File: src/rtl/mand_dispatcher.sv
// mand_dispatcher
//   Sweeps a rectangular pixel region of the complex plane in raster order and
//   shares NUM_SOLVERS mandelbrot solvers between the pixels. Each free solver
//   is loaded by holding its c value and pulsing its reset. Finished iteration
//   counts are collected round-robin and streamed out, tagged with the pixel
//   coordinates, through a valid/ready port.
//
// Ports
//   clock_i, reset_n_i      system clock, asynchronous active-low reset
//   start_i                 one-cycle sweep start (ignored while busy)
//   re_start_i, im_start_i  signed 7.20 c of pixel (0,0)
//   step_i                  signed 7.20 pixel pitch
//   width_i, height_i       region size in pixels
//   busy_o, done_o          sweep in progress / one-cycle completion pulse
//   solver_reset_o          per-solver load strobe
//   solver_c_re_o/_im_o     per-solver c, slot i at [27i+26:27i]
//   solver_ready_i          per-solver result-complete flag
//   solver_out_i            per-solver iteration count, slot i at [32i+31:32i]
//   result_valid_o/ready_i  result handshake
//   result_x_o/_y_o/_iter_o result payload
//
// Top FSM
//   state   | meaning
//   IDLE    | waiting for start
//   RUN     | dispatching pixels and collecting results
// Slot FSM
//   FREE    | solver available for the next pixel
//   LOAD    | solver_reset high, c presented to the solver
//   BUSY    | solver iterating; result taken when solver_ready is high
module mand_dispatcher #(
    parameter int NUM_SOLVERS = 4,
    parameter int COORD_BITS  = 10
) (
    input  logic                      clock_i,
    input  logic                      reset_n_i,
    input  logic                      start_i,
    input  logic [26:0]               re_start_i,
    input  logic [26:0]               im_start_i,
    input  logic [26:0]               step_i,
    input  logic [COORD_BITS-1:0]     width_i,
    input  logic [COORD_BITS-1:0]     height_i,
    output logic                      busy_o,
    output logic                      done_o,
    output logic [NUM_SOLVERS-1:0]    solver_reset_o,
    output logic [27*NUM_SOLVERS-1:0] solver_c_re_o,
    output logic [27*NUM_SOLVERS-1:0] solver_c_im_o,
    input  logic [NUM_SOLVERS-1:0]    solver_ready_i,
    input  logic [32*NUM_SOLVERS-1:0] solver_out_i,
    output logic                      result_valid_o,
    input  logic                      result_ready_i,
    output logic [COORD_BITS-1:0]     result_x_o,
    output logic [COORD_BITS-1:0]     result_y_o,
    output logic [31:0]               result_iter_o
);
    localparam int IW = (NUM_SOLVERS > 1) ? $clog2(NUM_SOLVERS) : 1;

    typedef enum logic {ST_IDLE, ST_RUN} top_state_e;
    typedef enum logic [1:0] {SL_FREE, SL_LOAD, SL_BUSY} slot_state_e;

    top_state_e              state_q, state_d;
    slot_state_e             slot_q [NUM_SOLVERS];
    slot_state_e             slot_d [NUM_SOLVERS];
    logic [26:0]             re_start_q, re_start_d, step_q, step_d;
    logic [26:0]             cur_re_q, cur_re_d, cur_im_q, cur_im_d;
    logic [COORD_BITS-1:0]   width_q, width_d, height_q, height_d;
    logic [COORD_BITS-1:0]   x_q, x_d, y_q, y_d;
    logic                    pend_q, pend_d;
    logic [26:0]             c_re_q [NUM_SOLVERS];
    logic [26:0]             c_re_d [NUM_SOLVERS];
    logic [26:0]             c_im_q [NUM_SOLVERS];
    logic [26:0]             c_im_d [NUM_SOLVERS];
    logic [COORD_BITS-1:0]   sx_q [NUM_SOLVERS];
    logic [COORD_BITS-1:0]   sx_d [NUM_SOLVERS];
    logic [COORD_BITS-1:0]   sy_q [NUM_SOLVERS];
    logic [COORD_BITS-1:0]   sy_d [NUM_SOLVERS];
    logic [NUM_SOLVERS-1:0]  sreset_q, sreset_d;
    logic [IW-1:0]           rr_q, rr_d;
    logic                    valid_q, valid_d;
    logic [COORD_BITS-1:0]   res_x_q, res_x_d, res_y_q, res_y_d;
    logic [31:0]             res_iter_q, res_iter_d;
    logic                    done;
    logic [31:0]             sol_out [NUM_SOLVERS];
    logic                    free_found, all_free, coll_found;
    logic [IW-1:0]           free_idx, coll_idx, probe;

    for (genvar g = 0; g < NUM_SOLVERS; g++) begin : g_pack
        assign solver_c_re_o[27*g +: 27] = c_re_q[g];
        assign solver_c_im_o[27*g +: 27] = c_im_q[g];
        assign sol_out[g]                = solver_out_i[32*g +: 32];
    end

    // Lowest-index free slot wins dispatch.
    always_comb begin
        free_found = 1'b0;
        free_idx   = '0;
        all_free   = 1'b1;
        for (int i = NUM_SOLVERS - 1; i >= 0; i--) begin
            if (slot_q[i] == SL_FREE) begin
                free_found = 1'b1;
                free_idx   = IW'(i);
            end else begin
                all_free = 1'b0;
            end
        end
    end

    // Round-robin: search starts at the slot after the last one collected.
    always_comb begin
        coll_found = 1'b0;
        coll_idx   = '0;
        probe      = '0;
        for (int k = NUM_SOLVERS - 1; k >= 0; k--) begin
            probe = IW'((int'(rr_q) + 1 + k) % NUM_SOLVERS);
            if (slot_q[probe] == SL_BUSY && solver_ready_i[probe]) begin
                coll_found = 1'b1;
                coll_idx   = probe;
            end
        end
    end

    always_comb begin
        state_d    = state_q;
        re_start_d = re_start_q;
        step_d     = step_q;
        cur_re_d   = cur_re_q;
        cur_im_d   = cur_im_q;
        width_d    = width_q;
        height_d   = height_q;
        x_d        = x_q;
        y_d        = y_q;
        pend_d     = pend_q;
        rr_d       = rr_q;
        valid_d    = valid_q;
        res_x_d    = res_x_q;
        res_y_d    = res_y_q;
        res_iter_d = res_iter_q;
        sreset_d   = '0;
        done       = 1'b0;
        for (int i = 0; i < NUM_SOLVERS; i++) begin
            slot_d[i] = (slot_q[i] == SL_LOAD) ? SL_BUSY : slot_q[i];
            c_re_d[i] = c_re_q[i];
            c_im_d[i] = c_im_q[i];
            sx_d[i]   = sx_q[i];
            sy_d[i]   = sy_q[i];
        end

        case (state_q)
            ST_IDLE: begin
                if (start_i) begin
                    state_d    = ST_RUN;
                    re_start_d = re_start_i;
                    step_d     = step_i;
                    width_d    = width_i;
                    height_d   = height_i;
                    cur_re_d   = re_start_i;
                    cur_im_d   = im_start_i;
                    x_d        = '0;
                    y_d        = '0;
                    pend_d     = (width_i != '0) && (height_i != '0);
                end
            end
            ST_RUN: begin
                if (!valid_q || result_ready_i) begin
                    valid_d = coll_found;
                    if (coll_found) begin
                        res_x_d          = sx_q[coll_idx];
                        res_y_d          = sy_q[coll_idx];
                        res_iter_d       = sol_out[coll_idx];
                        slot_d[coll_idx] = SL_FREE;
                        rr_d             = coll_idx;
                    end
                end
                if (pend_q && free_found) begin
                    slot_d[free_idx]   = SL_LOAD;
                    c_re_d[free_idx]   = cur_re_q;
                    c_im_d[free_idx]   = cur_im_q;
                    sx_d[free_idx]     = x_q;
                    sy_d[free_idx]     = y_q;
                    sreset_d[free_idx] = 1'b1;
                    if (x_q == width_q - COORD_BITS'(1)) begin
                        x_d      = '0;
                        cur_re_d = re_start_q;
                        cur_im_d = cur_im_q - step_q;   // imaginary axis decreases downward
                        if (y_q == height_q - COORD_BITS'(1)) begin
                            pend_d = 1'b0;
                        end else begin
                            y_d = y_q + COORD_BITS'(1);
                        end
                    end else begin
                        x_d      = x_q + COORD_BITS'(1);
                        cur_re_d = cur_re_q + step_q;
                    end
                end
                if (!pend_q && all_free && !valid_q) begin
                    done    = 1'b1;
                    state_d = ST_IDLE;
                end
            end
            default: state_d = ST_IDLE;
        endcase
    end

    always_ff @(posedge clock_i or negedge reset_n_i) begin
        if (!reset_n_i) begin
            state_q    <= ST_IDLE;
            re_start_q <= '0;
            step_q     <= '0;
            cur_re_q   <= '0;
            cur_im_q   <= '0;
            width_q    <= '0;
            height_q   <= '0;
            x_q        <= '0;
            y_q        <= '0;
            pend_q     <= 1'b0;
            rr_q       <= IW'(NUM_SOLVERS - 1);
            valid_q    <= 1'b0;
            res_x_q    <= '0;
            res_y_q    <= '0;
            res_iter_q <= '0;
            sreset_q   <= '1;
            for (int i = 0; i < NUM_SOLVERS; i++) begin
                slot_q[i] <= SL_FREE;
                c_re_q[i] <= '0;
                c_im_q[i] <= '0;
                sx_q[i]   <= '0;
                sy_q[i]   <= '0;
            end
        end else begin
            state_q    <= state_d;
            re_start_q <= re_start_d;
            step_q     <= step_d;
            cur_re_q   <= cur_re_d;
            cur_im_q   <= cur_im_d;
            width_q    <= width_d;
            height_q   <= height_d;
            x_q        <= x_d;
            y_q        <= y_d;
            pend_q     <= pend_d;
            rr_q       <= rr_d;
            valid_q    <= valid_d;
            res_x_q    <= res_x_d;
            res_y_q    <= res_y_d;
            res_iter_q <= res_iter_d;
            sreset_q   <= sreset_d;
            for (int i = 0; i < NUM_SOLVERS; i++) begin
                slot_q[i] <= slot_d[i];
                c_re_q[i] <= c_re_d[i];
                c_im_q[i] <= c_im_d[i];
                sx_q[i]   <= sx_d[i];
                sy_q[i]   <= sy_d[i];
            end
        end
    end

    assign busy_o         = (state_q == ST_RUN);
    assign done_o         = done;
    assign solver_reset_o = sreset_q;
    assign result_valid_o = valid_q;
    assign result_x_o     = res_x_q;
    assign result_y_o     = res_y_q;
    assign result_iter_o  = res_iter_q;

endmodule

File: config.mk
export PLATFORM = asap7
export DESIGN_NAME = mand_dispatcher
export DESIGN_NICKNAME = d
export VERILOG_FILES = /design/src/rtl/mand_dispatcher.sv
export SDC_FILE = /design/constraint.sdc
export NUM_CORES = 1
export LEC_CHECK = 0
export BUFFER_PORTS_ARGS = -buffer_cell BUFx2_ASAP7_75t_R
export CORE_MARGIN = 1.2
export CORE_UTILIZATION = 54
export CORNER = WC
export DETAILED_ROUTE_END_ITERATION = 8
export PLACE_DENSITY = 0.78
export REMOVE_ABC_BUFFERS = 1
export SYNTH_ARGS = -nofsm -noshare
export SYNTH_HDL_FRONTEND = slang
export SYNTH_SLANG_ARGS = --single-unit
File: constraint.sdc
# times in ps, capacitances in fF
create_clock -name clock_i -period 1920 [get_ports clock_i]
set_input_delay 576 -clock clock_i [delete_from_list [all_inputs] [get_ports clock_i]]
set_output_delay 576 -clock clock_i [all_outputs]
set_load 0.5 [all_outputs]
File: asap7_excerpts/config.mk
# From asap7/config.mk (excerpt)
# A value set with ?= is a default, which the design's own settings replace.
export DONT_USE_CELLS          = *x1p*_ASAP7* *xp*_ASAP7*
export DONT_USE_CELLS          += SDF* ICG*
export IO_PLACER_H             ?= M4
export IO_PLACER_V             ?= M5
export PLACE_DENSITY ?= 0.60
export MIN_ROUTING_LAYER       ?= M2
export MIN_CLK_ROUTING_LAYER   ?= M4
export MAX_ROUTING_LAYER       ?= M7
File: asap7_excerpts/tech.lef
# From asap7/lef/asap7_tech_1x_201209.lef (excerpt)
LAYER M2
  TYPE ROUTING ;
  DIRECTION HORIZONTAL ;
  WIDTH 0.018 ;
  PITCH 0.045 0.036 ;
END M2
LAYER M3
  TYPE ROUTING ;
  DIRECTION VERTICAL ;
  PITCH 0.036 ;
  WIDTH 0.018 ;
END M3
LAYER M4
  TYPE ROUTING ;
  DIRECTION HORIZONTAL ;
  PITCH 0.048 ;
  WIDTH 0.024 ;
END M4
LAYER M5
  TYPE ROUTING ;
  DIRECTION VERTICAL ;
  PITCH 0.048 ;
  WIDTH 0.024 ;
END M5
LAYER M6
  TYPE ROUTING ;
  DIRECTION HORIZONTAL ;
  PITCH 0.064 ;
  WIDTH 0.032 ;
END M6
LAYER M7
  TYPE ROUTING ;
  DIRECTION VERTICAL ;
  PITCH 0.064 ;
  WIDTH 0.032 ;
  TYPE ROUTING ;
  DIRECTION VERTICAL ;
END M7
# From asap7/lef/asap7sc7p5t_28_R_1x_220121a.lef (excerpt)
SITE asap7sc7p5t
  CLASS CORE ;
  SIZE 0.054 BY 0.270 ;
END asap7sc7p5t
File: asap7_excerpts/setRC.tcl
# From asap7/setRC.tcl (excerpt)
# Resistance in kohm and capacitance in fF, per um of wire. Final timing uses extracted values instead.
set_layer_rc -layer M2 -resistance 4.62311E-02 -capacitance 1.84542E-01
set_layer_rc -layer M3 -resistance 3.63251E-02 -capacitance 1.53955E-01
set_layer_rc -layer M4 -resistance 2.03083E-02 -capacitance 1.89434E-01
set_layer_rc -layer M5 -resistance 1.93005E-02 -capacitance 1.71593E-01
set_layer_rc -layer M6 -resistance 1.18619E-02 -capacitance 1.76146E-01
set_layer_rc -layer M7 -resistance 1.25311E-02 -capacitance 1.47030E-01
set_wire_rc -signal -resistance 3.23151E-02 -capacitance 1.73323E-01
set_wire_rc -clock -resistance 5.13971E-02 -capacitance 1.44549E-01
File: asap7_excerpts/cells.lib
/* Parts of the Liberty data used for synthesis and timing (excerpt, values as in the source). It
   holds, for a selection of cell families, the type with the most total area after synthesis (run
   1). It also covers part of the worst setup path after synthesis (run 1). Delay tables are given
   for some arcs of that path. Of an arc's conditions, only those that set its delay on the path are
   kept. Further tables are examples, with their first few index points only. All files have the
   units and conditions of the first. Other cells, attributes and tables are omitted. */
/* asap7/lib/NLDM/asap7sc7p5t_AO_RVT_SS_nldm_211120.lib.gz */
library (asap7sc7p5t_AO_RVT_SS_nldm_211120) {
  delay_model : table_lookup;
  capacitive_load_unit (1,ff);
  leakage_power_unit : "1pW";
  time_unit : "1ps";
  voltage_unit : "1V";
  nom_temperature : 100;
  nom_voltage : 0.63;
  operating_conditions (PVT_0P63V_100C) {
    process : 1;
    temperature : 100;
    voltage : 0.63;
  }
  lu_table_template (delay_template_7x7_x1) {
    variable_1 : input_net_transition;
    variable_2 : total_output_net_capacitance;
  }
  cell (AO221x1_ASAP7_75t_R) {
    area : 0.1458;
    pin (Y) {
      direction : output;
      function : "(A1 * A2) + (B1 * B2) + (C)";
      max_capacitance : 46.08;
      timing () {
        related_pin : "C";
        timing_sense : positive_unate;
        timing_type : combinational;
        when : "(A1 * !A2 * B1 * !B2)";
        cell_fall (delay_template_7x7_x1) {
          index_1 ("5, 10, 20, 40, 80, 160, 320");
          index_2 ("0.72, 1.44, 2.88, 5.76, 11.52, 23.04, 46.08");
          values ( \
            "44.5211, 50.0708, 59.1052, 74.6377, 103.326, 159.32, 270.799", \
            "45.744, 51.2952, 60.3548, 75.8818, 104.581, 160.579, 272.059", \
            "47.9478, 53.4969, 62.5718, 78.1235, 106.804, 162.802, 274.279", \
            "52.3965, 57.9364, 67.005, 82.5627, 111.244, 167.252, 278.733", \
            "60.3718, 66.1051, 75.2431, 90.8903, 119.599, 175.581, 287.059", \
            "71.2987, 77.32, 86.9095, 102.962, 132.137, 188.337, 299.791", \
            "86.3335, 92.8805, 103.001, 119.635, 149.086, 205.603, 317.65" \
          );
        }
      }
    }
    pin (A1) {
      direction : input;
      capacitance : 0.437155;
    }
    pin (A2) {
      direction : input;
      capacitance : 0.404668;
    }
    pin (B1) {
      direction : input;
      capacitance : 0.483656;
    }
    pin (B2) {
      direction : input;
      capacitance : 0.451061;
    }
    pin (C) {
      direction : input;
      capacitance : 0.447895;
    }
  }
}
/* asap7/lib/NLDM/asap7sc7p5t_OA_RVT_SS_nldm_211120.lib.gz */
library (asap7sc7p5t_OA_RVT_SS_nldm_211120) {
  power_lut_template (power_template_7x7_x1) {
    variable_1 : input_transition_time;
    variable_2 : total_output_net_capacitance;
  }
  cell (OA21x2_ASAP7_75t_R) {
    area : 0.10206;
    leakage_power () {
      value : 2495.68;
    }
    pin (Y) {
      direction : output;
      function : "(A1 * B) + (A2 * B)";
      max_capacitance : 92.16;
      internal_power () {
        related_pin : "B";
        when : "(!A1 * A2)";
        rise_power (power_template_7x7_x1) {
          index_1 ("5, 10, 20");
          index_2 ("1.44, 2.88, 5.76");
          values ( \
            "0.137654, 0.143701, 0.149335", \
            "0.135728, 0.141562, 0.147293", \
            "0.132475, 0.137758, 0.143481" \
          );
        }
      }
    }
    pin (A1) {
      direction : input;
      capacitance : 0.513005;
    }
    pin (A2) {
      direction : input;
      capacitance : 0.542924;
    }
    pin (B) {
      direction : input;
      capacitance : 0.531608;
    }
  }
}
/* asap7/lib/NLDM/asap7sc7p5t_SEQ_RVT_SS_nldm_220123.lib */
library (asap7sc7p5t_SEQ_RVT_SS_nldm_220123) {
  power_lut_template (passive_power_template_7x1) {
    variable_1 : input_transition_time;
  }
  cell (DFFASRHQNx1_ASAP7_75t_R) {
    area : 0.37908;
    leakage_power () {
      value : 4004.39;
    }
    pin (QN) {
      direction : output;
      function : "IQN";
      max_capacitance : 46.08;
    }
    pin (CLK) {
      direction : input;
      capacitance : 0.433982;
      internal_power () {
        when : "(!D * !RESETN * !SETN * !QN)";
        rise_power (passive_power_template_7x1) {
          index_1 ("5, 10, 20");
          values ( \
            "0.212268, 0.210696, 0.208206" \
          );
        }
      }
    }
    pin (D) {
      direction : input;
      capacitance : 0.527811;
    }
    pin (RESETN) {
      direction : input;
      capacitance : 0.704025;
    }
    pin (SETN) {
      direction : input;
      capacitance : 1.02641;
    }
    ff (IQN,IQNN) {
      clear : "!SETN";
      clocked_on : "CLK";
      next_state : "!D";
      preset : "!RESETN";
    }
  }
}
/* asap7/lib/NLDM/asap7sc7p5t_SIMPLE_RVT_SS_nldm_211120.lib.gz */
library (asap7sc7p5t_SIMPLE_RVT_SS_nldm_211120) {
  lu_table_template (delay_template_7x7_x1) {
    variable_1 : input_net_transition;
    variable_2 : total_output_net_capacitance;
  }
  cell (AND2x2_ASAP7_75t_R) {
    area : 0.08748;
    pin (Y) {
      direction : output;
      function : "(A * B)";
      max_capacitance : 92.16;
      timing () {
        related_pin : "B";
        timing_sense : positive_unate;
        timing_type : combinational;
        cell_fall (delay_template_7x7_x1) {
          index_1 ("5, 10, 20, 40, 80, 160, 320");
          index_2 ("1.44, 2.88, 5.76, 11.52, 23.04, 46.08, 92.16");
          values ( \
            "28.4799, 33.1928, 41.1152, 55.6228, 83.7529, 139.663, 251.243", \
            "30.1334, 34.8366, 42.7967, 57.3146, 85.4659, 141.352, 252.937", \
            "33.7086, 38.4094, 46.3877, 60.9097, 89.1309, 145.002, 256.54", \
            "40.9098, 45.5245, 53.4123, 67.8477, 96.0312, 151.862, 263.44", \
            "52.0512, 57.0897, 65.2995, 79.9126, 107.983, 163.351, 274.894", \
            "67.3305, 72.7524, 81.4372, 96.4364, 124.595, 180.207, 290.629", \
            "87.5312, 93.6967, 103.125, 118.586, 147.11, 203.057, 314.595" \
          );
        }
      }
    }
    pin (A) {
      direction : input;
      capacitance : 0.447496;
    }
    pin (B) {
      direction : input;
      capacitance : 0.490388;
    }
  }
  cell (NAND2x1_ASAP7_75t_R) {
    area : 0.08748;
    leakage_power () {
      value : 1019.9;
    }
    pin (Y) {
      direction : output;
      function : "(!A) + (!B)";
      max_capacitance : 46.08;
    }
    pin (A) {
      direction : input;
      capacitance : 0.924899;
    }
    pin (B) {
      direction : input;
      capacitance : 0.924444;
    }
  }
  cell (OR2x2_ASAP7_75t_R) {
    area : 0.08748;
    pin (Y) {
      direction : output;
      function : "(A) + (B)";
      max_capacitance : 92.16;
      timing () {
        related_pin : "A";
        timing_sense : positive_unate;
        timing_type : combinational;
        cell_rise (delay_template_7x7_x1) {
          index_1 ("5, 10, 20, 40, 80, 160, 320");
          index_2 ("1.44, 2.88, 5.76, 11.52, 23.04, 46.08, 92.16");
          values ( \
            "26.5047, 31.896, 41.6538, 60.4167, 97.4652, 171.341, 318.912", \
            "28.418, 33.8042, 43.5927, 62.2997, 99.3526, 173.225, 320.796", \
            "32.0433, 37.4156, 47.1806, 66.0498, 103.057, 176.985, 324.576", \
            "39.2447, 44.5833, 54.3322, 73.097, 110.187, 184.125, 331.714", \
            "50.5285, 55.9877, 65.806, 84.5862, 121.662, 195.559, 343.154", \
            "66.483, 72.3108, 82.182, 100.862, 137.936, 211.844, 359.441", \
            "88.6842, 95.2342, 105.67, 124.515, 161.561, 235.458, 383.061" \
          );
        }
      }
    }
    pin (A) {
      direction : input;
      capacitance : 0.473034;
    }
    pin (B) {
      direction : input;
      capacitance : 0.486821;
    }
  }
}
Use of the excerpt's cells after synthesis (run 1)
instances and area
  cell type         number  total area (µm²)
  DFFASRHQNx1       513     194.468
  OA21x2            343     35.007
  NAND2x1           340     29.743
  AND2x2            164     14.347
  OR2x2             86      7.523
  AO221x1           27      3.937
  other types (37)  1,574   139.079
  total             3,047   424.103

Cell delays on the worst setup path before layout (run 1)
OpenSTA, ideal clock, no wires.

start of the path
  kind = input port to flip-flop
  input arrival = 576.0 ps

arcs
  cell type  pins    edges         input transition (ps)  fanout  load (fF)  cell delay (ps)
  AND3x1     B to Y  rise to rise  0.0                    4       2.45       45.5
  OR2x2      A to Y  rise to rise  44.4                   3       2.12       43.0
  INVx1      A to Y  rise to fall  22.5                   2       1.26       17.0
  AO221x1    C to Y  fall to fall  18.1                   1       0.51       45.9
  BUFx2      A to Y  fall to fall  17.5                   8       3.93       39.6
  BUFx2      A to Y  fall to fall  26.8                   10      8.02       53.6
  AND2x2     B to Y  fall to fall  46.4                   1       0.51       39.7
  OR3x1      B to Y  fall to fall  11.6                   1       0.36       41.1
  OA211x2    B to Y  fall to fall  15.3                   1       0.53       52.1
  AO21x1     B to Y  fall to fall  19.8                   1       0.52       33.6

end of the path
  arrival = 987.1 ps
  required time = 1,908.0 ps
  setup slack = 920.9 ps

==> results of run 1 <==
-- sequential cells by signal, indices dropped and copies added, names as in the netlist, 27 cells and up --
register / cells
solver_c_im_o: 108
re_start_q: 27
cur_re_q: 27
sx_q: 40
sy_q: 40
step_q: 27
cur_im_q: 27
solver_c_re_o: 108
result_iter_o: 32
-- synthesized netlist by cell type, types with 14 or more instances --
| library cell | instances | share of area (%) |
|---|---|---|
| AND2x2 | 164 | 3.4 |
| AND3x1 | 71 | 1.5 |
| AND4x1 | 30 | 0.72 |
| AO21x1 | 249 | 5.1 |
| AO221x1 | 27 | 0.93 |
| AO22x1 | 24 | 0.74 |
| AO33x2 | 14 | 0.48 |
| AOI21x1 | 54 | 1.5 |
| BUFx2 | 219 | 3.8 |
| BUFx3 | 14 | 0.29 |
| DFFASRHQNx1 | 513 | 46 |
| INVx1 | 384 | 4.0 |
| MAJx2 | 40 | 1.2 |
| NAND2x1 | 340 | 7.0 |
| NOR2x1 | 79 | 1.6 |
| OA211x2 | 69 | 1.9 |
| OA21x2 | 343 | 8.3 |
| OAI21x1 | 23 | 0.63 |
| OR2x2 | 86 | 1.8 |
| OR3x1 | 100 | 2.1 |
| OR4x1 | 25 | 0.60 |
| XNOR2x2 | 65 | 2.5 |
| XOR2x2 | 41 | 1.6 |
-- cells by family after synthesis --
kind of cell,after synthesis,share of synthesized area [%]
other,1,0.01031
and+or+nand+nor,912,19.20
xor gates and xnor gates,112,4.256
buffers and inverters,623,8.199
AOI/OAI and AO/OA,844,21.15
adders and majority gates,42,1.334
DFF,513,45.85
-- power groups by stage --
stage / combinational, mW / sequential (mW) / clock, mW
3_5_place_dp: 0.870 / 0.526 / 0
4_1_cts: 0.873 / 0.521 / 0.191
5_1_grt: 0.918 / 0.528 / 0.199
6_report: 0.876 / 0.522 / 0.191
2_1_floorplan: 0.732 / 0.508 / 0
3_3_place_gp: 0.862 / 0.524 / 0
-- cell usage in the layout (no fill, tap or decap), drive strengths merged, types with 86 or more instances in the layout --
| master | instances |
|---|---|
| BUF | 593 |
| DFFASRHQN | 513 |
| TIEHI | 513 |
| INV | 392 |
| OA21 | 343 |
| NAND2 | 340 |
| AO21 | 249 |
| AND2 | 164 |
| OR3 | 100 |
| OR2 | 86 |
-- metal layers --
| layer | GRT usage (%) | vias to the layer above |
|---|---|---|
| M2 | 32.04 | 17560 |
| M3 | 25.89 | 2685 |
| M4 | 4.388 | 408 |
| M6 | 0 | 0 |
| M1 | - | 11170 |
| M7 | 0 | - |
| M5 | 4.136 | 10 |
-- worst paths after layout --
check	start	end	slack (ps)	cells after the start
worst max-delay path	start_i	y_q[2]	734	8
worst min-delay path	slot_q[5]	slot_q[4]	86	1
worst min register to register	slot_q[5]	slot_q[4]	86	1
max in group asynchronous	reset_n_i	cur_im_q[3]	1101	3
min in group asynchronous	reset_n_i	solver_c_re_o[78]	439	1
worst max register to register	busy_o	cur_im_q[23]	909	12
-- area by class of cell --
class,instances,area [sq um],share of cell area (%)
well taps,258,7.523,1.537
inverters,384,17.00,3.473
repair buffers,549,40.68,8.309
clock inverters,9,1.050,0.2144
multi-input cells,1910,194.8,39.80
clock buffers,44,11.55,2.359
flip-flops and latches,513,194.5,39.72
tie cells,513,22.44,4.583
-- critical path, delay by kind of cell --
| kind | cells | cell delay (ps) |
|---|---|---|
| buffers and inverters | 2 | 153 |
| and+or+nand+nor | 4 | 372 |
| AOI/OAI and AO/OA | 2 | 136 |
-- per-stage QoR --
stage	cell area [sq um]	hold slack, ps	instances	utilization, %
after global placement	477.0	85.48	4127	61.31
after global routing	489.6	88.78	4180	62.93
after floorplan	428.5	80.00	3320	-
after detailed placement	477.0	84.30	4127	61.31
final	489.6	86.49	4180	62.93
after CTS	489.6	86.10	4180	62.93
==> impl_metrics.csv, run 1 <==
group,metric,value,unit
worst_setup_path,cp_data_arrival_time,1294,ps
placement,portBuffers,511,
detailed_routing,drc,0,
clock_tree,post-cts-setup-buffer-count,0,
global_routing,grt_pass1_vias,27480,
synth,syn_inst,3047,
pwr,power_density,3246,nW/um^2
placement,place_ws,627.2,ps
timing,fin_setup_tns,0,ps
finish,nets,4140,
floorplan,initial_utilization,54.52,%
detailed_routing,via_per_inst,7.615,
synth,yosys_warnings,1,
synth,synth_seq_cells,513,
status,status,"completed",
clock_tree,cts_tree,"built",
clock_tree,cts_buffers,30,
worst_setup_path,worstPathRequired,2027,ps
pwr,leakagePower,4642,nW
timing,max-slew-margin-rel,11.12,%
worst_setup_path,crit_chain,"BUFx2 > AND2x2 > BUFx3 > OR2x2 > OA21x2 > AND2x2 > AND4x1 > AO21x1",
detailed_routing,m3WireLength,4903,um
detailed_routing,ant_nets,0,
floorplan,die_x,30.42,um
timing,hold_viol_final,0,
synth,async_reset_ff_share,100.0,%
floorplan,die_area,925.6,sq um
synth,ys_types,43,
clock_tree,htreeDepth,1,
timing,finalCriticalPeriod,1186,ps
timing,rsz0062_at_grt,"no",
clock_tree,cts_hold_buf,0,
detailed_routing,highest_layer,"M6",
pwr,p_sw,0.5827,mW
worst_setup_path,critical_path.slowest_cell,"OR2x2",
clock_tree,cts-resized-gates,0,
timing,fin_skew,20.57,ps
timing,max_freq,843.1,MHz
job,cap_viol_max_count,0,
detailed_routing,vias,31830,
worst_setup_path,critical_path.most_common_cell,"AND2x2",
pwr,p_seq_share,32.8,%
finish,n_antenna_cell,0,
clock_tree,clockBufferDepth,3,
detailed_routing,m4_length,1577,um
floorplan,die_height,30.42,um
worst_setup_path,cp_max_fo,51,
floorplan,core_area,777.9,sq um
pwr,max-vdd-ir-drop,2.253,mV
worst_setup_path,slowest_delay,154,ps
finish,syn2layout_area_growth,15.43,%
floorplan,rows,103,
global_routing,grt_pass1_wl,15870,um
clock_tree,clk_pin_slew,24,ps
detailed_routing,wire_per_inst,2.559,um
pwr,p_clk_share,12.0,%
detailed_routing,dr.pass1.iters,4,
clock_tree,cts-root-buf,"BUFx8",
worst_setup_path,critPathKind,"in2reg",
pwr,pwr-share-comb,55.2,%
synth,synthFlopType,"DFFASRHQNx1",
timing,setup_violations,0,
global_routing,track_usage,13.43,%
detailed_routing,drt-m2-wl,3650,um
detailed_routing,wl,10700,um
pwr,switching_share,36.67,%
placement,place_congestion,0.5807,
worst_setup_path,start_kind,"input port",
pwr,p_total,1.589,mW
finish,fill_cells,4230,
hold_path,hold_path.class,"reg2reg",
synth,avgSynthCellArea,0.1392,sq um
detailed_routing,drt-initial-drc-count,820,
synth,synth.cell_area,424.1,sq um
pwr,p_int,1.002,mW
global_routing,overflow,0,
timing,tightest_slew,284.4,ps
clock_tree,clk_latency,152,ps
timing,timing.final.crit_share,61.78,%
timing,setup_slack,733.9,ps
clock_tree,clock_sinks,513,
finish,drive_above_1_share,37.07,%
placement,dpl.hpwl,7622,um
global_routing,grt_max_degree,87,
synth,ys_seq_area_share,45.85,%
timing,drv_slew,0,
floorplan,ioPinCount,512,
worst_setup_path,critPathCaptureType,"flop",
Note: power is estimated with default switching activity, not from simulation.
==> inputs of run 2 (changes only) <==
--- a/config.mk
+++ b/config.mk
@@ -5,12 +5,13 @@
 export SDC_FILE = /design/constraint.sdc
 export NUM_CORES = 1
 export LEC_CHECK = 0
+export ABC_AREA = 1
 export BUFFER_PORTS_ARGS = -buffer_cell BUFx2_ASAP7_75t_R
 export CORE_MARGIN = 1.2
-export CORE_UTILIZATION = 54
+export CORE_UTILIZATION = 53
 export CORNER = WC
 export DETAILED_ROUTE_END_ITERATION = 8
-export PLACE_DENSITY = 0.78
+export PLACE_DENSITY = 0.79
 export REMOVE_ABC_BUFFERS = 1
 export SYNTH_ARGS = -nofsm -noshare
 export SYNTH_HDL_FRONTEND = slang
==> constraint.sdc (replaced) <==
# times in ps, capacitances in fF
create_clock -name clock_i -period 1058 [get_ports clock_i]
set_input_delay 317.4 -clock clock_i [delete_from_list [all_inputs] [get_ports clock_i]]
set_output_delay 317.4 -clock clock_i [all_outputs]
set_load 0.5 [all_outputs]
==> run 2 against run 1 <==
  * Sequential cell count is the same
  * Global-route usage decreased by 1.0 points
  * Combinational power grew 130%
  * Synthesized area increased by 10%
  * Largest cell class unchanged
  * Largest power group unchanged
==> impl_metrics.csv, run 2 <==
group,metric,value,unit
detailed_routing,dr.pass1.iters,4,
finish,syn2layout_area_growth,15.68,%
detailed_routing,m3WireLength,5391,um
detailed_routing,m4_length,1280,um
global_routing,grt_max_degree,86,
floorplan,rows,109,
worst_setup_path,cp_max_fo,30,
timing,timing.final.crit_share,76.89,%
detailed_routing,via_per_inst,6.981,
floorplan,core_area,870.9,sq um
timing,finalCriticalPeriod,813.5,ps
synth,synthTopCellsByCount,"INVx1, DFFASRHQNx1, NOR2x1, AO21x1, AOI21x1",
floorplan,initial_utilization,53.56,%
synth,async_reset_ff_share,100.0,%
floorplan,ioPinCount,512,
status,status,"completed",
worst_setup_path,worstPathRequired,1162,ps
timing,max_freq,1229,MHz
synth,ys_types,41,
worst_setup_path,r2r_start,"busy_o",
detailed_routing,wl,10850,um
timing,fin_skew,19.25,ps
worst_setup_path,cp_data_arrival_time,918,ps
placement,post-place-cells,4725,
global_routing,overflow,0,
timing,whs,84.89,ps
clock_tree,htreeDepth,1,
hold_path,hold_path.class,"reg2reg",
worst_setup_path,rrSetupSlack,260,ps
timing,setup_violations,0,
hold_path,holdPathEnd,"result_valid_o",
clock_tree,cts_hold_buf,0,
detailed_routing,drt-initial-drc-count,738,
timing,hold_viol_final,0,
worst_setup_path,worstReg2RegEnd,"cur_im_q[10]",
clock_tree,cts-root-buf,"BUFx8",
timing,tightest_slew,272.5,ps
timing,rsz0062_at_grt,"no",
synth,avgSynthCellArea,0.1314,sq um
clock_tree,cts-resized-gates,0,
worst_setup_path,slowest_delay,106,ps
synth,yosys_warnings,1,
global_routing,track_usage,12.43,%
placement,portBuffers,511,
global_routing,grt_pass1_wl,16750,um
detailed_routing,drc,0,
clock_tree,clk_pin_slew,26,ps
clock_tree,cts_buffers,29,
placement,dpl.hpwl,8259,um
synth,synth_top_area_share,41.69,%
synth,yosys.area.top_type,"DFFASRHQNx1",
finish,nets,4722,
detailed_routing,wire_per_inst,2.269,um
detailed_routing,highest_layer,"M5",
finish,n_antenna_cell,0,
finish,layout.cells.most_common_list,"INVx1, BUFx2, DFFASRHQNx1, TIEHIx1, NOR2x1",
clock_tree,clk_latency,154,ps
clock_tree,post-cts-setup-buffer-count,0,
finish,final_cells,4779,
synth,synth.most_common_cell,"INVx1",
job,cap_viol_max_count,0,
pwr,leakagePower,5353,nW
worst_setup_path,start_kind,"input port",
finish,drive_above_1_share,21.99,%
synth,synth_seq_cells,513,
synth,synth_area_leaders,"DFFASRHQNx1, NOR2x1, AO21x1",
worst_setup_path,worstRegToRegCells,9,
worst_setup_path,critical_path.slowest_cell,"BUFx2",
clock_tree,clockBufferDepth,3,
hold_path,worstHoldStart,"result_valid_o",
global_routing,grt_pass1_vias,30840,
hold_path,whs_path_depth,1,
synth,syn_inst,3549,
floorplan,die_area,1028,sq um
finish,mostFrequentLayoutCell,"INVx1",
pwr,power_density,5691,nW/um^2
synth,synthFlopType,"DFFASRHQNx1",
worst_setup_path,crit_chain,"BUFx2 > AND2x2 > INVx3 > AND2x2 > INVx2 > OAI21x1 > BUFx2 > NAND2x1 > OAI21x1",
clock_tree,cts_tree,"built",
timing,max-slew-margin-rel,14.85,%
clock_tree,clock_sinks,513,
detailed_routing,vias,33360,
finish,fill_cells,4735,
worst_setup_path,critPathCaptureType,"flop",
placement,place_congestion,0.5771,
pwr,max-vdd-ir-drop,2.538,mV
floorplan,die_height,32.07,um
timing,drv_slew,0,
detailed_routing,drt-m2-wl,3787,um
floorplan,die_x,32.07,um
synth,synth.cell_area,466.4,sq um
detailed_routing,ant_nets,0,
synth,ys_seq_area_share,41.69,%
worst_setup_path,critPathKind,"in2reg",
## run 2: power by group
part           internal [mW]  switching [mW]
registers              0.591           0.148
logic                  0.850            1.14
clock network          0.169           0.170
## run 2: cell type report
| type | count | area (sq um) | area share, % |
|---|---|---|---|
| timing repair buffer | 574 | 43.68 | 8.096 |
| clock inverter | 18 | 3.689 | 0.6837 |
| multi-input combinational | 2250 | 230.6 | 42.75 |
| clock buffer | 36 | 10.12 | 1.875 |
| tap | 273 | 7.961 | 1.475 |
| tie | 513 | 22.44 | 4.159 |
| sequential | 513 | 194.5 | 36.04 |
| inverter | 602 | 26.56 | 4.923 |
## run 2: through the flow
stage	util, %	power, mW	instance area [sq um]	worst slack, ps	TNS (ps)
2_1_floorplan	-	2.485	474.0	-1013	-227823
3_3_place_gp	60.37	2.707	525.8	114.4	0
3_5_place_dp	60.37	2.732	525.8	104.6	0
4_1_cts	61.96	3.073	539.6	246.3	0
5_1_grt	61.96	3.199	539.6	221.8	0
6_report	61.96	3.070	539.6	244.5	0
## run 2: layer usage
layer	vias up	track usage [%]
M1	12490	-
M2	18400	29.03
M3	2184	26.09
M4	294	2.987
M5	0	2.590
M6	0	0
M7	-	0
## run 2: worst max-delay path by stage
stage | depth (start not counted) | to | from | slack [ps]
after global routing | 3 | busy_o | busy_o | 222
after CTS | 3 | busy_o | busy_o | 246
after floorplan | 4 | rr_q[1] | busy_o | -1013
after global placement | 9 | cur_im_q[10] | start_i | 114
after detailed placement | 9 | cur_im_q[10] | start_i | 105
final | 9 | cur_im_q[10] | start_i | 245
## run 2: logic make-up after synthesis
group / count (synthesis) / synth area share (%)
xor gates and xnor gates: 124 / 4.267
buffers and inverters: 785 / 8.847
and+or+nand+nor: 1058 / 21.19
adders and majority gates: 9 / 0.2845
other: 1 / 0.009378
DFF: 513 / 41.69
AOI/OAI and AO/OA: 1059 / 23.70
## run 2: critical path, delay by kind of cell
family	cells	cell delay, ps
buffers and inverters	4	305
AO/OA/AOI/OAI	2	83
AND/OR/NAND/NOR	3	188
==> inputs of run 3 (changes only) <==
==> constraint.sdc (replaced) <==
# times in ps, capacitances in fF
create_clock -name clock_i -period 745 [get_ports clock_i]
set_input_delay 223.5 -clock clock_i [delete_from_list [all_inputs] [get_ports clock_i]]
set_output_delay 223.5 -clock clock_i [all_outputs]
set_load 0.5 [all_outputs]
==> run 3 against run 2 <==
  * Sequential cell count did not move
  * Critical endpoint unchanged
  * Global-route usage shrank 0.056 points
  * Worst setup slack lost 210 ps
  * Clock-buffer cell count is 11 higher
  * Clock skew up 2.9 ps
  * Worst hold slack got worse by 0.055 ps
  * Die area did not move
  * First-iteration DRC count down 6.4%
  * Combinational power is 42% higher
  * Largest cell class unchanged
  * Clock power increased by 48%
  * Power increased by 43%
  * Register-to-register slack got worse by 220 ps
==> impl_metrics.csv, run 3 (same netlist as run 2, synthesis figures left out) <==
group,metric,value,unit
timing,tightest_slew,295.9,ps
clock_tree,cts-root-buf,"BUFx8",
finish,nets,4755,
clock_tree,post-cts-setup-buffer-count,0,
timing,rsz0062_at_grt,"no",
detailed_routing,wire_per_inst,2.253,um
detailed_routing,ant_nets,0,
timing,timing.final.crit_share,94.96,%
placement,dpl.hpwl,8376,um
finish,syn2layout_area_growth,16.12,%
global_routing,track_usage,12.37,%
timing,whs,84.83,ps
worst_setup_path,critPathBufInv,2,
worst_setup_path,rrSetupSlack,38,ps
global_routing,grt_pass1_vias,30590,
worst_setup_path,critical_path.slowest_cell,"DFFASRHQNx1",
pwr,leakagePower,5439,nW
timing,max-slew-margin-rel,7.542,%
worst_setup_path,start_kind,"flop",
finish,drive_above_1_share,22.58,%
floorplan,core_area,870.9,sq um
hold_path,worstHoldStart,"result_valid_o",
worst_setup_path,worstRegToRegCells,12,
timing,finalCriticalPeriod,707.5,ps
timing,hold_viol_final,0,
clock_tree,cts_hold_buf,0,
global_routing,overflow,0,
clock_tree,clk_pin_slew,25,ps
clock_tree,cts-resized-gates,0,
pwr,max-vdd-ir-drop,3.616,mV
worst_setup_path,critPathKind,"reg2reg",
detailed_routing,m3WireLength,5242,um
worst_setup_path,r2r_start,"width_q[1]",
detailed_routing,via_per_inst,6.998,
pwr,power_density,8089,nW/um^2
finish,fill_cells,4675,
worst_setup_path,slowest_delay,130,ps
detailed_routing,dr.pass1.iters,4,
detailed_routing,drt-m2-wl,3842,um
floorplan,die_height,32.07,um
floorplan,die_area,1028,sq um
placement,place_congestion,0.5928,
hold_path,hold_path.class,"reg2reg",
clock_tree,htreeDepth,1,
clock_tree,clockBufferDepth,3,
detailed_routing,drc,0,
floorplan,ioPinCount,512,
finish,layout.cells.most_common_list,"INVx1, BUFx2, DFFASRHQNx1, TIEHIx1, NOR2x1",
worst_setup_path,critPathCaptureType,"flop",
floorplan,initial_utilization,53.56,%
floorplan,rows,109,
detailed_routing,drt-initial-drc-count,691,
detailed_routing,m4_length,1319,um
worst_setup_path,critPathTopFamily,"simple AND/OR/NAND/NOR gates",
worst_setup_path,cp_max_fo,21,
hold_path,whs_path_depth,1,
timing,max_freq,1413,MHz
worst_setup_path,worstReg2RegEnd,"cur_im_q[10]",
floorplan,die_x,32.07,um
worst_setup_path,crit_chain,"NAND3x2 > NOR2x2 > XOR2x2 > NOR2x1 > OAI21x1 > INVx3 > NAND3x2 > NOR2x2 > OAI21x1 > BUFx3 > NAND2x1 > OAI21x1",
global_routing,grt_max_degree,82,
hold_path,holdPathEnd,"result_valid_o",
worst_setup_path,critical_path.most_common_cell,"OAI21x1",
finish,mostFrequentLayoutCell,"INVx1",
detailed_routing,wl,10840,um
detailed_routing,vias,33680,
job,cap_viol_max_count,0,
placement,portBuffers,511,
worst_setup_path,cp_data_arrival_time,810,ps
global_routing,grt_pass1_wl,16680,um
timing,drv_slew,0,
timing,setup_violations,0,
timing,fin_skew,22.11,ps
finish,n_antenna_cell,0,
clock_tree,clk_latency,155,ps
clock_tree,clock_sinks,513,
clock_tree,cts_tree,"built",
worst_setup_path,worstPathRequired,848,ps
clock_tree,cts_buffers,30,
finish,final_util,62.19,%
status,status,"completed",
==> run 3: cell types whose count changed in the layout (fill, tap and decap cells not counted), sizes merged <==
cell / previous run / this run
CKINVDC: 8 / 0
BUF: 610 / 653
INV: 612 / 611
==> run 3: cell type report <==
cell class	instances	area [sq um]	share of cell area [%]
multi-input combinational	2250	230.6	42.59
timing repair buffer	606	46.61	8.607
sequential	513	194.5	35.91
clock buffer	47	12.13	2.240
tap	273	7.961	1.470
tie	513	22.44	4.143
inverter	602	26.56	4.905
clock inverter	9	0.7727	0.1427
==> run 3: power breakdown <==
group	total [mW]	leakage (nW)	switching (mW)	internal [mW]
Clock	0.503	271	0.230	0.272
Sequential	1.05	1060	0.210	0.839
Combinational	2.83	4110	1.61	1.21
==> run 3: layer usage <==
metal	vias up	track usage [%]	share of wire, %
M1	12560	-	-
M2	18560	29.58	35
M3	2248	25.01	48
M4	314	3.079	12
M5	0	3.009	4.1
M6	0	0	0
M7	-	0	0
==> run 3: worst max path at each step <==
| stage | from | to | slack, ps | cells after the start |
|---|---|---|---|---|
| 2_1_floorplan | busy_o | rr_q[1] | -1326 | 4 |
| 3_3_place_gp | solver_ready_i[3] | result_iter_o[0] | 20 | 14 |
| 3_5_place_dp | solver_ready_i[3] | result_iter_o[0] | 14 | 14 |
| 4_1_cts | width_q[1] | cur_im_q[10] | 39 | 12 |
| 5_1_grt | width_q[1] | cur_im_q[26] | 8 | 12 |
| 6_report | width_q[1] | cur_im_q[10] | 38 | 12 |
==> run 3: metrics by stage <==
step	setup TNS, ps	power [mW]	setup slack [ps]	cell area (sq um)	std cells
floorplan	-383641	3.346	-1326	474.0	3878
global placement	0	3.855	19.88	528.7	4757
detailed placement	0	3.885	13.82	528.7	4757
CTS	0	4.391	38.83	541.6	4813
global route	0	4.565	8.194	541.6	4813
finish	0	4.381	37.53	541.6	4813
